===== src/rtl/cpu_control.sv =====
// Fetch/latch/execute sequencer and ALU for a 16-bit Hack-style CPU.
// Drives the A/D/M memory block load enables and data bus; owns PC, halt detection and retired count.
module cpu_control #(
    parameter int PC_W = 15
) (
    input  logic            clk,
    input  logic            rst,
    input  logic            run,
    output logic [PC_W-1:0] rom_addr,
    output logic            rom_en,
    input  logic [15:0]     rom_data,
    input  logic [15:0]     reg_a_out,
    input  logic [15:0]     reg_d_out,
    input  logic [15:0]     reg_m_out,
    output logic            reg_a_en,
    output logic            reg_d_en,
    output logic            reg_m_en,
    output logic [15:0]     data_out,
    output logic [PC_W-1:0] pc,
    output logic            halted,
    output logic [15:0]     retired
);

    typedef enum logic [1:0] {
        S_FETCH,
        S_LATCH,
        S_EXEC,
        S_HALT
    } state_t;

    state_t          state_q, state_d;
    logic [PC_W-1:0] pc_q, pc_d;
    logic [15:0]     ir_q, ir_d;
    logic            prev_a_q, prev_a_d;
    logic            halted_q, halted_d;
    logic [15:0]     retired_q, retired_d;

    logic [15:0]     alu_x, alu_y, alu_out;
    logic            is_c, in_exec, zr, ng, take, self_loop;
    logic [PC_W-1:0] target, pc_inc, pc_dec;

    // NOTE: combinational blocks use blocking '=' and assign every variable a default
    // first, so each path is fully specified and no latch can be inferred.
    always_comb begin
        alu_x = reg_d_out;
        alu_y = ir_q[12] ? reg_m_out : reg_a_out;
        if (ir_q[11]) alu_x = '0;
        if (ir_q[10]) alu_x = ~alu_x;
        if (ir_q[9])  alu_y = '0;
        if (ir_q[8])  alu_y = ~alu_y;
        alu_out = ir_q[7] ? (alu_x + alu_y) : (alu_x & alu_y);
        if (ir_q[6])  alu_out = ~alu_out;
    end

    assign is_c    = ir_q[15];
    assign in_exec = (state_q == S_EXEC);
    assign zr      = (alu_out == 16'h0000);
    assign ng      = alu_out[15];
    assign take    = is_c & ((ir_q[2] & ng) | (ir_q[1] & zr) | (ir_q[0] & ~zr & ~ng));

    // Jump target and loop detection use A as it stood before this instruction's writes.
    assign target    = reg_a_out[PC_W-1:0];
    assign pc_inc    = pc_q + 1'b1;
    assign pc_dec    = pc_q - 1'b1;
    assign self_loop = take & ((target == pc_q) | ((target == pc_dec) & prev_a_q));

    always_comb begin
        data_out = 16'h0000;
        reg_a_en = 1'b0;
        reg_d_en = 1'b0;
        reg_m_en = 1'b0;
        if (in_exec) begin
            data_out = is_c ? alu_out : {1'b0, ir_q[14:0]};
            // Reset blocks writes in the same cycle, even mid-EXEC.
            reg_a_en = ~rst & (is_c ? ir_q[5] : 1'b1);
            reg_d_en = ~rst & is_c & ir_q[4];
            reg_m_en = ~rst & is_c & ir_q[3];
        end
    end

    always_comb begin
        state_d   = state_q;
        pc_d      = pc_q;
        ir_d      = ir_q;
        prev_a_d  = prev_a_q;
        halted_d  = halted_q;
        retired_d = retired_q;
        case (state_q)
            S_FETCH: if (run) state_d = S_LATCH;
            S_LATCH: begin
                ir_d    = rom_data;
                state_d = S_EXEC;
            end
            S_EXEC: begin
                retired_d = retired_q + 16'd1;
                prev_a_d  = ~ir_q[15];
                if (self_loop) begin
                    halted_d = 1'b1;
                    state_d  = S_HALT;
                end else begin
                    pc_d    = take ? target : pc_inc;
                    state_d = S_FETCH;
                end
            end
            default: state_d = S_HALT;
        endcase
    end

    // NOTE: sequential state uses non-blocking '<=' so all flops update together at the edge.
    always_ff @(posedge clk) begin
        if (rst) begin
            state_q   <= S_FETCH;
            pc_q      <= '0;
            ir_q      <= 16'h0000;
            prev_a_q  <= 1'b0;
            halted_q  <= 1'b0;
            retired_q <= 16'h0000;
        end else begin
            state_q   <= state_d;
            pc_q      <= pc_d;
            ir_q      <= ir_d;
            prev_a_q  <= prev_a_d;
            halted_q  <= halted_d;
            retired_q <= retired_d;
        end
    end

    assign rom_en   = (state_q == S_FETCH) & run;
    assign rom_addr = pc_q;
    assign pc       = pc_q;
    assign halted   = halted_q;
    assign retired  = retired_q;

endmodule


===== config.mk =====
export PLATFORM = ihp-sg13g2
export DESIGN_NAME = cpu_control
export DESIGN_NICKNAME = d
export VERILOG_FILES = /design/src/rtl/cpu_control.sv
export SDC_FILE = /design/constraint.sdc
export NUM_CORES = 1
export LEC_CHECK = 0
export BUFFER_PORTS_ARGS = -buffer_cell sg13g2_buf_2
export CAP_MARGIN = 0
export CORE_ASPECT_RATIO = 1.25
export CORE_MARGIN = 20
export CORE_UTILIZATION = 40
export DETAILED_ROUTE_END_ITERATION = 10
export PLACE_DENSITY = 0.67
export SLEW_MARGIN = 20
export SYNTH_ARGS = -nofsm -noshare
export SYNTH_HDL_FRONTEND = slang
export SYNTH_SLANG_ARGS = --single-unit
export TNS_END_PERCENT = 1

===== constraint.sdc =====
create_clock -name clk -period 9.7 [get_ports clk]
set_input_delay 1.94 -clock clk [delete_from_list [all_inputs] [get_ports clk]]
set_output_delay 1.94 -clock clk [all_outputs]
set_load 0.005 [all_outputs]

=== Word-level counts from Yosys, hierarchy flattened ===
Index checks and enable logic that the tools add are counted.

* Div/mod/pow operators: 0
* Muxes and demuxes: 17
* Shifts and indexed selects: 0
* Magnitude comparators: 0
* Add/sub/neg operators: 4
* Reductions and logical operators: 4
* Equality and inequality tests: 5
* Multiply operators: 0
* Bitwise operators: 24

{| class="wikitable"
|+ Operators by type and width
! operator !! count
|-
| 16-bit two-way mux || 9
|-
| 16-bit NOT || 3
|-
| 15-bit == test || 2
|-
| 16-bit by 1-bit adder with 16-bit output (second input constant) || 1
|-
| 16-bit adder || 1
|-
| 16-bit AND || 1
|-
| 16-bit logical NOT || 1
|-
| 15-bit by 1-bit adder with 15-bit output (second input constant) || 1
|-
| 15-bit two-way mux || 1
|-
| 15-bit by 1-bit subtractor with 15-bit output (second input constant) || 1
|-
| 1-bit AND || 12
|-
| 2-bit one-hot mux with 3 select lines || 1
|-
| 1-bit NOT || 5
|-
| 1-bit two-way mux || 4
|-
| 2-bit two-way mux || 2
|-
| 2-bit AND reduction || 2
|-
| 1-bit bitwise OR || 3
|-
| 2-bit by 1-bit == test with 1-bit output (second input constant) || 1
|-
| 2-bit == test (second input constant) || 1
|-
| 2-bit logical NOT || 1
|-
| 2-bit != test (second input constant) || 1
|}

* Memories: 0
* Bits in writable memories: 0
* Bits of input ports: 67
* Output and inout bits: 67
* Flip-flop bits (word level): 51
* Latch bits: 0
* Word-level logic and storage cells: 60
* Bits in read-only memories: 0

=== Longest topological paths before layout ===
* Word-level depth: 17
* Mapped depth: 25
* Depth with buffers taken out: 18

=== Worst setup path before layout ===
Ideal clock, no wire load.

* Path kind: input-to-output
* Start: input reg_d_out[1]
* End: output data_out[13]
* Path buffers: 2
* Data arrival time: 3.892 ns
* Setup slack: 3.868 ns
* Required time: 7.760 ns
* Stages: 17
* Cells stage by stage: nor2b_2 xnor2_1 a221oi_1 o21ai_1 nor2b_2 or3_1 buf_8 nand4_1 nand4_1 buf_4 a221oi_1 nor3_1 nand2_1 a221oi_1 xnor2_1 a21oi_1 nor2_1

* Longest elaborated chain between the ends: 9

{| class="wikitable"
|+ Ends and longest elaborated chain
! element !! RTL line !! source
|-
| start, declared || 13 || <nowiki>input logic [15:0] reg_d_out,</nowiki>
|-
| 16-bit two-way mux (*) || 47 || <nowiki>if (ir_q[11]) alu_x = '0;</nowiki>
|-
| 16-bit NOT || 48 || <nowiki>if (ir_q[10]) alu_x = ~alu_x;</nowiki>
|-
| 16-bit two-way mux (*) || 48 ||
|-
| 16-bit adder (*) || 51 || <nowiki>alu_out = ir_q[7] ? (alu_x + alu_y) : (alu_x & alu_y);</nowiki>
|-
| 16-bit two-way mux (*) || 51 ||
|-
| 16-bit NOT || 52 || <nowiki>if (ir_q[6]) alu_out = ~alu_out;</nowiki>
|-
| 16-bit two-way mux (*) || 52 ||
|-
| 16-bit two-way mux (*) || 73 || <nowiki>data_out = is_c ? alu_out : {1'b0, ir_q[14:0]};</nowiki>
|-
| 16-bit two-way mux (*) || 72 || <nowiki>if (in_exec) begin</nowiki>
|-
| end, declared || 18 || <nowiki>output logic [15:0] data_out,</nowiki>
|}

Mark *: on every way between the ends. The rest lies on a longest branch, timed or not.

=== Worst setup path after layout ===
* Start: input reg_d_out[1]
* End: output data_out[15]

The elaborated chain is that of the path after synthesis.

==> flow_metrics.tcl <==
set metrics [dict create \
    die_h_um 222.4 \
    vias 5994 \
    max_slew.worst_pin.slew_ps 437.1 \
    total_leakage_power_nw 904.9 \
    setup_viol 0 \
    rows 47 \
    synth.avg_cell_area_um2 12.38 \
    clock-sinks 51 \
    tap_cells 0 \
    synth_top_area_share_pct 23.46 \
    required_ps 7760 \
    clock_skew_ps 4.433 \
    finalHoldViolCount 0 \
    synth_cells 860 \
    clk_pin_slew_ps 30 \
    syn_area_mm2 0.01065 \
    antenna_found_initial 0 \
    pwr-share-comb_pct 32.9 \
    clockBufferDepth 2 \
    htreeDepth 3 \
    ctsRootBufferMaster "buf_8" \
    port_buffers 133 \
    worstSetupStartpointType "input port" \
    clock_latency_ps 180 \
    finalCriticalPeriod_ps 6420 \
    power_switching_mw 0.1850 \
    crit_arrival_ps 4480 \
    area_growth_pct 12.04 \
    status "finished, final reports clean" \
    drv_cap 0 \
    slew_headroom_pct 82.57 \
    hp-class "reg -> reg" \
    rsz0062_at_grt "no" \
    gp_congestion 0.5309 \
    vias_per_cell 5.882 \
    first_global_vias 5963 \
    postRouteAntennaNets 0 \
    ios 134 \
    report.power.total_mw 0.6338 \
    num_antenna_cells 0 \
    critPathKind "in -> out" \
    p_int_mw 0.4479 \
    die_w_um 186.0 \
    swShare_pct 29.19 \
    pwr-share-clk_pct 20.0 \
    wire_per_inst_um 24.86 \
    layout.nets 1083 \
    finalWirelength_um 25330 \
    synth_seq_cells 51 \
    peakVddDrop_mv 0.7509 \
    seq_area_frac_synth_pct 23.46 \
    hpwl_um 21120 \
    grt_first_pass_wirelength_um 38760 \
    slew_violations 0 \
    max_freq_ghz 0.1558 \
    cellPowerDensity_mw_per_mm2 53.11 \
    synth.distinct_cells 39 \
    period_share_pct 66.19 \
    sequentialPowerShare_pct 47.0 \
    cts_tree "done" \
    tns_ps 0 \
    synth_top_flop_cell "dfrbpq_1" \
    drc 0 \
    cts.repair.resized 0 \
    start_util_pct 41.22 \
    cts_buffers 9 \
    yosys.area.top_type "dfrbpq_1" \
    grt_max_degree 9 \
    track_usage_pct 8.158 \
    dr.pass1.iters 5 \
    dr.first_iter.drc_count 314 \
    ys_top_cells_by_area "dfrbpq_1 (23%), xnor2_1 (9.4%), nor2_1 (6.7%), a21oi_1 (6.6%), nand2_1 (6.4%)" \
    die-area_mm2 0.04136 \
    cp_max_fo 8 \
    drv_fanout 0 \
    ctsHoldBuffers 0 \
    end_kind "output pin" \
    ys_warn_count 1 \
    drive_gt1_share_pct 14.92 \
    core_mm2 0.02584 \
    cts_setup_buffers 0 \
    grt-ovfl-total 0 \
]
## metal layers
layer	wire length (um)	track usage (%)	up-vias
Metal5	0	0	-
Metal4	1018	0.1635	0
Metal3	9848	11.25	132
Metal1	-	-	3178
Metal2	14460	22.51	2684
## power groups by stage
stage	combinational, mW	clock, mW	sequential (mW)
after floorplan	0.168	0	0.297
after detailed placement	0.207	0	0.301
after CTS	0.208	0.130	0.298
final	0.209	0.127	0.298
after global placement	0.205	0	0.301
after global routing	0.231	0.137	0.298
## placed cells by master, fill, tap and decap left out
cell type / n
a21o_1: 18
a21o_2: 1
a21oi_1: 78
a21oi_2: 3
a221oi_1: 12
a22oi_1: 10
and2_1: 23
and3_1: 4
and3_2: 1
and4_1: 6
buf_1: 50
buf_2: 133
buf_8: 9
dfrbpq_1: 51
inv_1: 35
inv_4: 1
mux2_1: 29
mux4_1: 2
nand2_1: 94
nand2b_1: 31
nand3_1: 39
nand3b_1: 3
nand4_1: 16
nor2_1: 99
nor2b_1: 27
nor2b_2: 2
nor3_1: 21
nor3_2: 1
nor4_1: 11
nor4_2: 1
o21ai_1: 44
or2_1: 10
or3_1: 5
or4_1: 3
tiehi: 51
xnor2_1: 69
xor2_1: 26
## per-stage QoR
step | utilization [%] | area, um^2 | cells | hold WS, ps | setup slack (ps)
6_report | 46.18 | 11930 | 1019 | 292.5 | 3280
5_1_grt | 46.18 | 11930 | 1019 | 316.0 | 3031
4_1_cts | 46.18 | 11930 | 1019 | 299.1 | 3313
3_5_place_dp | 45.26 | 11690 | 1005 | 290.5 | 3305
3_3_place_gp | 45.26 | 11690 | 1005 | 284.5 | 3387
2_1_floorplan | - | 11010 | 910 | 269.3 | 3868
## logic make-up after synthesis
| kind of cell | synth area share, % |
|---|---|
| xor gates and xnor gates | 12.95 |
| muxes | 5.656 |
| other | 0.06815 |
| DFF | 23.46 |
| buffers and inverters | 9.983 |
| AOI/OAI and AO/OA | 15.74 |
| and+or+nand+nor | 32.15 |
## worst max-delay path, cell delays in order
cell	delay [ps]
buf_2	60
nor2b_2	130
xnor2_1	180
a221oi_1	180
o21ai_1	90
nor2b_2	110
or3_1	170
nand4_1	60
nand4_1	390
a221oi_1	380
nor4_1	150
a21o_2	170
o21ai_1	220
a21oi_1	150
buf_2	110
## final timing paths
check | startpoint | to | slack (ps) | depth (start not counted)
worst min-delay path | halted | halted | 290 | 2
worst min register to register | halted | halted | 290 | 2
worst max-delay path | reg_d_out[1] | data_out[15] | 3280 | 15
worst max register to register | ir_q[10] | pc[7] | 5340 | 21
## cell usage after synthesis, types with 2 or more instances
master    count
nand3_1      39
xor2_1       26
buf_2         8
nor4_1       11
inv_1        30
or3_1         5
a221oi_1     12
buf_4         7
or2_1        10
nand4_1      16
o21ai_1      44
or4_1         3
nor3_1       21
buf_8         9
nor2b_2       2
nor2_1       99
a21oi_1      78
and4_1        6
dfrbpq_1     51
nand2b_1     31
nor2b_1      27
a22oi_1      10
mux2_1       29
and3_1        4
and2_1       23
buf_1        63
a21oi_2       3
nand2_1      94
xnor2_1      69
mux4_1        2
a21o_1       18
nand3b_1      3
## state kept, by name, indices dropped and copies added, names as in the netlist
| register | flops |
|---|---|
| prev_a_q | 1 |
| pc | 15 |
| retired | 16 |
| halted | 1 |
| ir_q | 16 |
| state_q | 2 |
## cell type report
class                      instances  area, um^2
fill                            1680       13910
multi-input combinational        689        7082
sequential                        51        2498
timing repair buffer             183        1569
tie                               51       370.1
clock buffer                       9       212.3
inverter                          31       174.2
clock inverter                     5       27.22
No activity file was read; power rests on OpenSTA's default activity.
